## src/rtl/seq_instr_loader_pkg.sv

```systemverilog
// Shared types and constants for the sequencer instruction loader.
// Row/column select fields carry one spare bit so that out-of-range targets can be
// presented by the program source and flagged rather than silently aliased.
package seq_instr_loader_pkg;

  localparam int unsigned Rows       = 2;
  localparam int unsigned Columns    = 8;
  localparam int unsigned InstrWidth = 27;
  localparam int unsigned InstrDepth = 64;

  localparam int unsigned RowW  = $clog2(Rows) + 1;
  localparam int unsigned ColW  = $clog2(Columns) + 1;
  localparam int unsigned Cells = Rows * Columns;
  localparam int unsigned CellW = $clog2(Cells);
  localparam int unsigned CntW  = $clog2(InstrDepth) + 1;

  typedef struct packed {
    logic [RowW-1:0]       row;
    logic [ColW-1:0]       col;
    logic [InstrWidth-1:0] instr;
    logic                  last;
  } load_record_t;

  typedef enum logic [1:0] {
    StIdle,
    StLoad,
    StFlush,
    StDone
  } loader_state_e;

  // True when the record targets an existing cell.
  function automatic logic in_range(input logic [RowW-1:0] row, input logic [ColW-1:0] col);
    return (32'(row) < Rows) && (32'(col) < Columns);
  endfunction

  // Flat row-major cell index; only meaningful for in-range targets.
  function automatic logic [CellW-1:0] cell_index(input logic [RowW-1:0] row,
                                                  input logic [ColW-1:0] col);
    return CellW'(32'(row) * Columns + 32'(col));
  endfunction

endpackage

```

## src/rtl/seq_instr_loader_cell_counter_bank.sv

```systemverilog
// Per-cell instruction counters, one per sequencer. Cleared together at session start,
// incremented for the selected cell, saturating at the instruction memory depth.
module seq_cell_counter_bank
  import seq_instr_loader_pkg::*;
(
  input  logic             clk,
  input  logic             rst,
  input  logic             clr,
  input  logic             inc,
  input  logic [CellW-1:0] idx,
  output logic             full
);

  logic [CntW-1:0] cnt_q [Cells];

  assign full = (cnt_q[idx] == CntW'(InstrDepth));

  // Counter storage: clear wins over increment; a full cell holds its count.
  always_ff @(posedge clk) begin
    if (rst || clr) begin
      for (int i = 0; i < Cells; i++) begin
        cnt_q[i] <= '0;
      end
    end else if (inc && !full) begin
      cnt_q[idx] <= cnt_q[idx] + CntW'(1);
    end
  end

endmodule

```

## src/rtl/seq_instr_loader.sv

```systemverilog
// Streams {row, col, instr} records into the DRRA sequencer instruction memories.
// Optional feature: define SEQ_LOADER_OVF_CHECK_EN to drop records aimed at a cell that
// already holds InstrDepth instructions and raise sticky err_ovf; otherwise such records
// are written (sequencer address wraps) and err_ovf is tied low.
module seq_instr_loader
  import seq_instr_loader_pkg::*;
(
  input  logic                  clk,
  input  logic                  rst,
  input  logic                  start,
  input  logic                  in_valid,
  output logic                  in_ready,
  input  logic [RowW-1:0]       in_row,
  input  logic [ColW-1:0]       in_col,
  input  logic [InstrWidth-1:0] in_instr,
  input  logic                  in_last,
  output logic                  instr_ld,
  output logic [InstrWidth-1:0] instr_inp,
  output logic [Rows-1:0]       seq_address_rb,
  output logic [Columns-1:0]    seq_address_cb,
  output logic                  done,
  output logic                  err_addr,
  output logic                  err_ovf
);

  load_record_t          rec;
  loader_state_e         state_q, state_d;
  logic                  accept;
  logic                  rec_in_range;
  logic                  ovf_drop;
  logic                  emit;
  logic                  cnt_clr;
  logic                  cell_full;
  logic [CellW-1:0]      cell_idx;

  logic                  instr_ld_q;
  logic [InstrWidth-1:0] instr_inp_q;
  logic [Rows-1:0]       rb_q;
  logic [Columns-1:0]    cb_q;
  logic                  err_addr_q;

  assign rec = '{row: in_row, col: in_col, instr: in_instr, last: in_last};

  assign in_ready     = (state_q == StLoad);
  assign accept       = in_valid & in_ready;
  assign rec_in_range = in_range(rec.row, rec.col);
  // Out-of-range targets never reach the counter bank.
  assign cell_idx     = rec_in_range ? cell_index(rec.row, rec.col) : '0;

`ifdef SEQ_LOADER_OVF_CHECK_EN
  logic err_ovf_q;

  assign ovf_drop = cell_full;
  assign err_ovf  = err_ovf_q;

  // Sticky overflow flag, cleared only by reset.
  always_ff @(posedge clk) begin
    if (rst) begin
      err_ovf_q <= 1'b0;
    end else if (accept && rec_in_range && cell_full) begin
      err_ovf_q <= 1'b1;
    end
  end
`else
  logic unused_cell_full;

  assign unused_cell_full = cell_full;
  assign ovf_drop         = 1'b0;
  assign err_ovf          = 1'b0;
`endif

  assign emit = accept & rec_in_range & ~ovf_drop;

  seq_cell_counter_bank u_counters (
    .clk  (clk),
    .rst  (rst),
    .clr  (cnt_clr),
    .inc  (emit),
    .idx  (cell_idx),
    .full (cell_full)
  );

  // Next-state logic; counters are cleared on the transition into LOAD.
  always_comb begin
    state_d = state_q;
    cnt_clr = 1'b0;
    unique case (state_q)
      StIdle: begin
        if (start) begin
          state_d = StLoad;
          cnt_clr = 1'b1;
        end
      end
      StLoad:  if (accept && rec.last) state_d = StFlush;
      StFlush: state_d = StDone;
      StDone:  state_d = StIdle;
      default: state_d = StIdle;
    endcase
  end

  // State register and registered write port; selects are zero whenever no strobe.
  always_ff @(posedge clk) begin
    if (rst) begin
      state_q     <= StIdle;
      instr_ld_q  <= 1'b0;
      instr_inp_q <= '0;
      rb_q        <= '0;
      cb_q        <= '0;
      err_addr_q  <= 1'b0;
    end else begin
      state_q     <= state_d;
      instr_ld_q  <= emit;
      instr_inp_q <= emit ? rec.instr : '0;
      rb_q        <= emit ? (Rows'(1) << rec.row) : '0;
      cb_q        <= emit ? (Columns'(1) << rec.col) : '0;
      err_addr_q  <= err_addr_q | (accept & ~rec_in_range);
    end
  end

  assign instr_ld       = instr_ld_q;
  assign instr_inp      = instr_inp_q;
  assign seq_address_rb = rb_q;
  assign seq_address_cb = cb_q;
  assign done           = (state_q == StDone);
  assign err_addr       = err_addr_q;

endmodule
```

## config.mk

```make
export PLATFORM = ihp-sg13g2
export DESIGN_NAME = seq_instr_loader
export DESIGN_NICKNAME = d
export VERILOG_FILES = /design/src/rtl/seq_instr_loader_pkg.sv /design/src/rtl/seq_instr_loader_cell_counter_bank.sv /design/src/rtl/seq_instr_loader.sv
export SDC_FILE = /design/constraint.sdc
export NUM_CORES = 1
export LEC_CHECK = 0
export BUFFER_PORTS_ARGS = -buffer_cell sg13g2_buf_2
export CAP_MARGIN = 10
export CORE_ASPECT_RATIO = 0.8
export CORE_MARGIN = 35
export CORE_UTILIZATION = 41
export DETAILED_ROUTE_END_ITERATION = 8
export PLACE_DENSITY = 0.75
export SYNTH_ARGS = -nofsm -noshare
export SYNTH_HDL_FRONTEND = slang
export SYNTH_SLANG_ARGS = --single-unit
export TNS_END_PERCENT = 20
```

## constraint.sdc

```tcl
create_clock -name clk -period 1 [get_ports clk]
set_input_delay 0.2 -clock clk [delete_from_list [all_inputs] [get_ports clk]]
set_output_delay 0.2 -clock clk [all_outputs]
set_load 0.005 [all_outputs]
```

==> results of run 1 <==
where the power goes:
group	internal (mW)	total (mW)	switching (mW)
logic	0.0682	0.128	0.0596
clock network	0.351	0.706	0.355
registers	2.23	2.24	0.00322
total	2.65	3.07	0.418
flip-flops by register name, summed over array words and instances (netlist names):
| signal | count |
|---|---|
| err_addr | 1 |
| instr_inp | 27 |
| instr_ld | 1 |
| seq_address_cb | 8 |
| seq_address_rb | 2 |
| state_q | 2 |
metal layers:
layer	routed length, um	part of all wire [%]
Metal2	3070	49
Metal5	0	0
Metal3	3240	51
Metal4	0	0
cell usage in the layout, fill, tap and decap left out, types with 2 or more instances in the layout:
cell       n
a21oi_1    2
and2_1    29
and4_1     4
buf_1      6
buf_16     2
buf_2     80
buf_4     10
dfrbpq_1  41
inv_1     10
nor2_1     2
nor2b_1    2
nor3_1     2
nor4_1     3
tiehi     41
path summary, 6_finish.rpt:
kind	endpoint	cells after the start
max	instr_inp[11]	6
min	seq_address_rb[0]	2
max reg2reg	instr_inp[11]	6
min reg2reg	err_addr	3
stage by stage:
step | power (mW) | setup TNS [ns]
2_1_floorplan | 2.31 | 0
3_3_place_gp | 2.39 | -0.141
3_5_place_dp | 2.39 | -0.460
4_1_cts | 3.09 | 0
5_1_grt | 3.17 | -0.653
6_report | 3.07 | 0
layout make-up:
cell class	instances	area (um2)	share of cell area [%]
inverter	4	34.5	0.878
multi-input combinational	51	512	13.0
timing repair buffer	90	898	22.9
sequential	41	2010	51.2
clock inverter	7	38.1	0.970
tie	42	305	7.76
clock buffer	9	131	3.33
worst max-delay path, cell delays in order, from the launching register on:
cell and delay, ns:
dfrbpq_1 0.18, nand3b_1 0.12, or4_1 0.30, inv_8 0.05
buf_16 0.08, buf_16 0.06, and2_1 0.08
timing repair:
action,in CTS,in global routing
pin swaps,0,14
setup buffers,0,2
endpoints found under the setup margin,1,20
resized for setup,1,7
cell families (layout without fill, tap and decap cells):
family,count (synthesis),in the layout,synth area share [%]
simple gates,48,48,17.7
compound gates,3,3,1.02
flops,41,41,75.5
buf+inv,9,110,5.25
other cells,2,42,0.546
==> run metrics, run 1 <==
CTS tree built; Cell Area, Synth 2660 um2; commonest cells in the netlist dfrbpq_1, and2_1, and4_1, nor4_1; cell with the most instances after synthesis dfrbpq_1; Antenna Cells 0; area of placed instances 3700 um2; routing usage on Metal3 7.20%; Synth area leaders dfrbpq_1, and2_1, and4_1; total global routing overflow 0; Hold Crit Start in_row[0]; # DRC 0; Seq/Total Area, Yosys 75.5%; total CTS buffers 9; Slew Limit Fails 0; synth warn 1; Least-Margin Pin Slew 0.116 ns; post-route ant nets 0; R2R Setup Slk 0.02 ns; clk buf depth 2; Max Fclk 1.02 GHz; final wirelength 6300 um; CTS H-Tree Depth 3; Post-Layout Cell Count 244; Tmin final 0.978 ns; Critical Path Source state_q[1]; worst hold slack 0.0960 ns; Final Hold Viols 0; Die Width 160 um; Initial DRC Count 29; fin worst setup slack 0.0218 ns; Yosys top cell area share 75.5%; core area 6110 um2; vias in the first global route 1037; dpl ws -0.103 ns; Placer Congestion 0.594; Startpoint Class flop; Filler cells 314; setup violators final 0; largest net degree at the start of global routing 9; critical path type flop to flop; leakage power 161 nW; I/O pin cnt 80; CP arrival 1.08 ns; GR peak layer Metal2; Die Y 142 um; RSZ-0062 raised after global routing yes; pwr dens 782 nW/um2; drt wl/cell 25.8 um; Worst setup EP type flop; Placed Cells incl. Taps 226; initial antenna violation count 0; final instance area 3930 um2; cts hold-fix bufs 0; # Taps 0; Row Count 18; clock sinks 41; pins over their fanout limit 0; global-route wire length before repair 8430 um; Worst EP required 1.11 ns; GR Util Metal2 8.00%; crit-path max FO 8; worst clock skew 0.00468 ns; vias per cell 3.99; area leader, netlist dfrbpq_1; flops & latches, synth 41; gr usage total 3.79%; Nets 277; worst hold path type input port to flop; DRT Pass-1 Iters 4; Root Buffer buf_4; Vias 973; Area Growth Syn to Fin 47.6%; Main synth FF type dfrbpq_1; Port Buffers 78; post-layout util 64.3%; status completed; Clock Latency Late Sink 0.22 ns; Synth Instances 103; Final period util 97.8%; Max Cap Viol 0; Avg Cell Area, Syn 25.8 um2; die area 22700 um2; share of cells above drive strength 1 39.3%; Global Route Metal4 Usage 0%; clock-pin transition on the worst setup and hold timing paths 0.04 ns; Peak VDD IR 3.61 mV; FF-to-FF Start state_q[1]; Slew headroom 95.4%; initial core utilization 43.6%; dpl hpwl 5540 um; Netlist cell types 21
(Power assumes the default switching activity.)
==> run 2: changes to the inputs <==
--- a/config.mk
+++ b/config.mk
@@ -7,7 +7,6 @@
 export LEC_CHECK = 0
 export BUFFER_PORTS_ARGS = -buffer_cell sg13g2_buf_2
 export CAP_MARGIN = 10
-export CORE_ASPECT_RATIO = 0.8
 export CORE_MARGIN = 35
 export CORE_UTILIZATION = 41
 export DETAILED_ROUTE_END_ITERATION = 8
==> run 2 against run 1 <==
  * Final area decreased by 1.7%
  * Sequential share of layout area increased by 0.87 points
  * Non-clock buffer count unchanged
  * Register-to-register slack got worse by 0.02 ns
  * Wire length increased by 2.9%
  * Utilization decreased by 0.58 points
  * Combinational power about the same
  * Largest cell class unchanged
==> run metrics, run 2 (synthesis results as in run 1) <==
status completed; vias in the first global route 1080 (+4.1%); dpl ws -0.0451 ns (+0.0582 ns); die area 22700 um2 (-0.31%); CTS H-Tree Depth 3 (unchanged); clk buf depth 2 (unchanged); Critical Path Stages 6 (unchanged); Critical Path Source state_q[1]; critical path's top delay family simple AND/OR/NAND/NOR gates; # DRC 0 (unchanged); RSZ-0062 raised after global routing yes; R2R Setup Slk 0.004 ns (-0.02 ns); most frequent cells in the layout buf_2, dfrbpq_1, tiehi; fin worst setup slack 0.00402 ns (-0.0178 ns); # Taps 0 (unchanged); Nets 277 (unchanged); CTS tree built; Antenna Cells 0 (unchanged); core area 6060 um2 (-0.77%); Final period util 99.6% (+1.8 points); leakage power 155 nW (-3.4%); final wirelength 6490 um (+2.9%); clock-pin transition on the worst setup and hold timing paths 0.04 ns (about the same); Slew Limit Fails 0 (unchanged); Filler cells 331 (+5.4%); post-route ant nets 0 (unchanged); most common cell after layout, fill and taps aside buf_2; Die Width 151 um (-5.9%); worst clock skew 0.00252 ns (-0.00216 ns); Max Cap Viol 0 (unchanged); share of cells above drive strength 1 38.9% (-0.41 points); crit path cell chain nand3b_1 -> or4_1 -> buf_8 -> inv_8 -> buf_1 -> and4_1; Worst setup EP type flop; Slew headroom 94.3% (-1.1 points); dpl hpwl 5560 um (+0.27%); initial antenna violation count 0 (unchanged); Row Count 20 (+2); critical path type flop to flop; Initial DRC Count 71 (+140%); Placer Congestion 0.561 (-5.6%); Tmin final 0.996 ns (+0.0178 ns); Largest stage delay, worst path 0.25 ns (-0.05 ns); Max Fclk 1.00 GHz (-1.8%); CP bufs+invs 3 (unchanged); clock sinks 41 (unchanged); r2r endpoint seq_address_cb[4]; pwr dens 795 nW/um2 (+1.6%); I/O pin cnt 80 (unchanged); cts hold-fix bufs 0 (unchanged); R2R depth 6 (unchanged); total global routing overflow 0 (unchanged); CP max stage cell or4_1; Hold Crit Start in_row[0]; CP arrival 1.10 ns (+0.02 ns); Startpoint Class flop; setup violators final 0 (unchanged); DRT Pass-1 Iters 3 (-1); Area Growth Syn to Fin 45.2%; Clock Latency Late Sink 0.22 ns (about the same); Vias 977 (+0.41%); crit-path max FO 8 (unchanged); Tot Pwr 3.07 mW (about the same); Worst EP required 1.10 ns (about the same); total CTS buffers 9 (unchanged); gr usage total 3.92% (+0.13 points); worst hold path type input port to flop; Least-Margin Pin Slew 0.144 ns (+0.0282 ns); FF-to-FF Start state_q[1]; largest net degree at the start of global routing 9 (unchanged); max reg flops 27 (unchanged); drt wl/cell 26.6 um (+2.9%); Peak VDD IR 4.09 mV (+13%); global-route wire length before repair 8680 um (+2.9%); Final Hold Viols 0 (unchanged); pins over their fanout limit 0 (unchanged); initial core utilization 43.9% (+0.34 points); Root Buffer buf_4; Port Buffers 78 (unchanged); vias per cell 4.00 (+0.41%); Die Y 151 um (+6.0%); Worst setup endpoint seq_address_cb[4]
## run 2: cell types whose count changed in the layout (fill, tap and decap cells not counted)
| cell | previous run | this run |
|---|---|---|
| buf_16 | 2 | 0 |
| nor2b_1 | 2 | 3 |
| nor2b_2 | 1 | 0 |
| buf_4 | 10 | 12 |
## run 2: worst register-to-register path: cells and delay by family, from the launching register on
kind / cells / stage delay [ns]
buf+inv: 3 / 0.20
flops: 1 / 0.18
simple gates: 3 / 0.50
## run 2: stage by stage
stage / TNS (ns) / hold slack (ns) / cells / util, % / area [um2]
after floorplan: 0 / 0.253 / 143 / - / 2950
after global placement: -0.123 / 0.323 / 226 / 59.9 / 3630
after detailed placement: -0.367 / 0.325 / 226 / 59.9 / 3630
after CTS: 0 / 0.0830 / 242 / 62.6 / 3800
after global routing: -1.03 / 0.0751 / 244 / 63.7 / 3860
final: 0 / 0.0951 / 244 / 63.7 / 3860
## run 2: metal layers
metal | global-route usage [%] | vias up | routed length, um
Metal1 | - | 604 | -
Metal2 | 10.2 | 373 | 3810
Metal3 | 5.93 | 0 | 2670
Metal4 | 0 | 0 | 0
Metal5 | 0 | - | 0
## run 2: layout make-up
class,count,area [um2],area share (%)
flip-flops and latches,41,2010,52.0
clock buffers,9,131,3.38
inverters,4,34.5,0.893
tie cells,42,305,7.89
clock inverters,7,38.1,0.987
repair buffers,90,836,21.7
multi-input cells,51,508,13.2
## run 2: where the power goes
group          internal [mW]  switching [mW]  total [mW]
combinational         0.0648          0.0599       0.125
sequential              2.23         0.00344        2.24
clock                  0.351           0.356       0.707
total                   2.65           0.420        3.07
## run 2: worst min-delay path by stage
stage,to,cells past startpoint
after floorplan,state_q[1],1
after global placement,seq_address_rb[0],2
after detailed placement,seq_address_rb[0],2
after CTS,seq_address_rb[0],2
after global routing,seq_address_rb[0],2
final,seq_address_rb[0],2
## run 2: timing repair
action | in CTS | in global routing
setup buffers | 0 | 2
gates resized for setup | 0 | 9
setup endpoints to repair | 0 | 21
==> run 3: changes to the inputs <==
--- a/config.mk
+++ b/config.mk
@@ -10,6 +10,7 @@
 export CORE_MARGIN = 35
 export CORE_UTILIZATION = 41
 export DETAILED_ROUTE_END_ITERATION = 8
+export MAX_ROUTING_LAYER = Metal4
 export PLACE_DENSITY = 0.75
 export SYNTH_ARGS = -nofsm -noshare
 export SYNTH_HDL_FRONTEND = slang
==> run 3 against run 2 <==
  * The flow now finishes with violations (setup timing)
  * Die area stayed put
  * Maximum frequency is 1.0% lower
  * Largest power group unchanged
  * Flip-flop and latch count stayed put
  * Clock power hardly changed
  * Register-to-register slack hardly changed
  * Combinational power hardly changed
  * Final area is 0.24% higher
  * Hold slack hardly changed
  * Critical path depth is 2 lower
  * Largest cell class unchanged
==> run metrics, run 3 (synthesis results as in run 1) <==
total global routing overflow 0 (unchanged); Critical Path Source state_q[1]; CTS H-Tree Depth 3 (unchanged); pins over their fanout limit 0 (unchanged); hold-critical path depth 2 (unchanged); area of placed instances 3630 um2 (unchanged); RSZ-0062 raised after global routing yes; Slew Limit Fails 0 (unchanged); clock sinks 41 (unchanged); Worst EP required 1.06 ns (-0.04 ns); sw power 0.420 mW (about the same); violations in the final reports setup timing; Tmin final 1.01 ns (+0.0104 ns); Peak VDD IR 3.96 mV (-3.0%); Root Buffer buf_4; Filler cells 330 (-0.30%); CP arrival 1.07 ns (-0.03 ns); initial core utilization 43.9% (unchanged); Port Buffers 78 (unchanged); Final Hold Viols 0 (unchanged); gr usage total 5.41% (+1.5 points); Hold EP seq_address_rb[0]; Antenna Cells 0 (unchanged); Max Cap Viol 0 (unchanged); initial antenna violation count 0 (unchanged); Gate power share 4.1% (about the same); clk buf depth 2 (unchanged); fin worst setup slack -0.00633 ns (-0.0104 ns); Startpoint Class flop; wire length on Metal3 2670 um (-0.22%); Placer Congestion 0.700 (+25%); Least-Margin Pin Slew 0.168 ns (+0.0240 ns); pwr dens 794 nW/um2 (-0.21%); drt wl/cell 26.7 um (+0.28%); # DRC 0 (unchanged); Hold Crit Start in_row[0]; Placed Cells incl. Taps 226 (unchanged); # Taps 0 (unchanged); Clock Latency Late Sink 0.22 ns (about the same); critical path type flop to flop; global-route wire length before repair 8680 um (about the same); sequential share of power 72.9% (about the same); Max Fclk 0.994 GHz (-1.0%); Die Y 151 um (unchanged); Worst setup EP type flop; post-route ant nets 0 (unchanged); most common cell after layout, fill and taps aside buf_2; clock-pin transition on the worst setup and hold timing paths 0.04 ns (about the same); crit path cell chain nand3b_1 -> or4_1 -> buf_1 -> nor4_1; Post-Layout Cell Count 244 (unchanged); Row Count 20 (unchanged); Final period util 101% (+1.0 points); worst clock skew 0.00259 ns (+0.0000650 ns); crit-path max FO 5 (-3); switching fraction of total power 13.7% (about the same); R2R depth 4 (-2); final instance area 3870 um2 (+0.24%); CTS tree built; Nets 277 (unchanged); CP max stage cell or4_1; Largest stage delay, worst path 0.25 ns (about the same); dpl hpwl 5560 um (unchanged); Initial DRC Count 63 (-11%); core area 6060 um2 (unchanged); Vias 982 (+0.51%); FF-to-FF Start state_q[1]; die area 22700 um2 (unchanged); Reg area 2010 um2 (unchanged); share of cells above drive strength 1 38.9% (unchanged); P_int 2.65 mW (about the same); clock power share 23.0% (about the same); largest net degree at the start of global routing 9 (unchanged); DRT Pass-1 Iters 3 (unchanged); vias per cell 4.02 (+0.51%); final wirelength 6500 um (+0.28%); Slew headroom 93.3% (-0.96 points); Die Width 151 um (unchanged); total CTS buffers 9 (unchanged); Multi-input gate area 508 um2 (unchanged); r2r endpoint seq_address_cb[2]; leakage power 155 nW (about the same); cts hold-fix bufs 0 (unchanged); most frequent cells in the layout buf_2, dfrbpq_1, tiehi; vias in the first global route 1094 (+1.3%); setup violators final 2 (+2); I/O pin cnt 80 (unchanged); Area Growth Syn to Fin 45.5%; wire length on Metal2 3830 um (+0.47%); R2R Setup Slk -0.006 ns (about the same); max reg flops 27 (unchanged); status complete, but fails checks; worst hold path type input port to flop; Routed Metal4 length 6 um (+6 um)
## run 3: layout make-up
class / count / share of cell area, %
Multi-Input combinational cell: 51 / 13.1
Clock inverter: 7 / 0.985
Clock buffer: 9 / 3.38
Sequential cell: 41 / 51.9
Tie cell: 42 / 7.88
Inverter: 4 / 0.891
Timing Repair Buffer: 90 / 21.8
## run 3: worst max path at each step
stage / endpoint / slack (ns)
after floorplan: seq_address_cb[7] / 0.06
after global placement: seq_address_cb[0] / -0.02
after detailed placement: seq_address_cb[0] / -0.05
after CTS: seq_address_cb[2] / 0.003
after global routing: seq_address_cb[2] / -0.07
final: seq_address_cb[2] / -0.006
## run 3: worst max-delay path: cells and delay by family (launching register included)
| family | cells | cell delay [ns] |
|---|---|---|
| and+or+nand+nor | 3 | 0.53 |
| buffers and inverters | 1 | 0.14 |
| DFF | 1 | 0.18 |
## run 3: metrics by stage
step                setup TNS (ns)  hold WS, ns  total power [mW]  util (%)  setup slack (ns)
floorplan                        0        0.253              2.31         -            0.0645
global placement            -0.123        0.323              2.38      59.9           -0.0204
detailed placement          -0.367        0.325              2.38      59.9           -0.0451
CTS                              0       0.0830              3.09      62.6           0.00345
global route                -0.892       0.0730              3.17      63.9           -0.0728
finish                    -0.00789       0.0955              3.07      63.9          -0.00633
## run 3: metal layers
metal,part of all wire (%),vias to the layer above,global-route usage (%)
Metal4,0.092,0,0
Metal3,41,2,6.21
Metal1,-,602,-
Metal2,59,378,9.82
Metal5,0,-,-
## run 3: timing repair
item	in CTS	in global routing
setup buffers	0	2
gates resized for setup	0	10
endpoints found under the setup margin	0	21
## run 3: power groups by stage
stage                     logic (mW)  registers (mW)  clock network (mW)
after floorplan               0.0434            2.27                   0
after global placement         0.115            2.27                   0
after detailed placement       0.117            2.27                   0
after CTS                      0.118            2.24               0.738
after global routing           0.142            2.24               0.793
final                          0.126            2.24               0.707
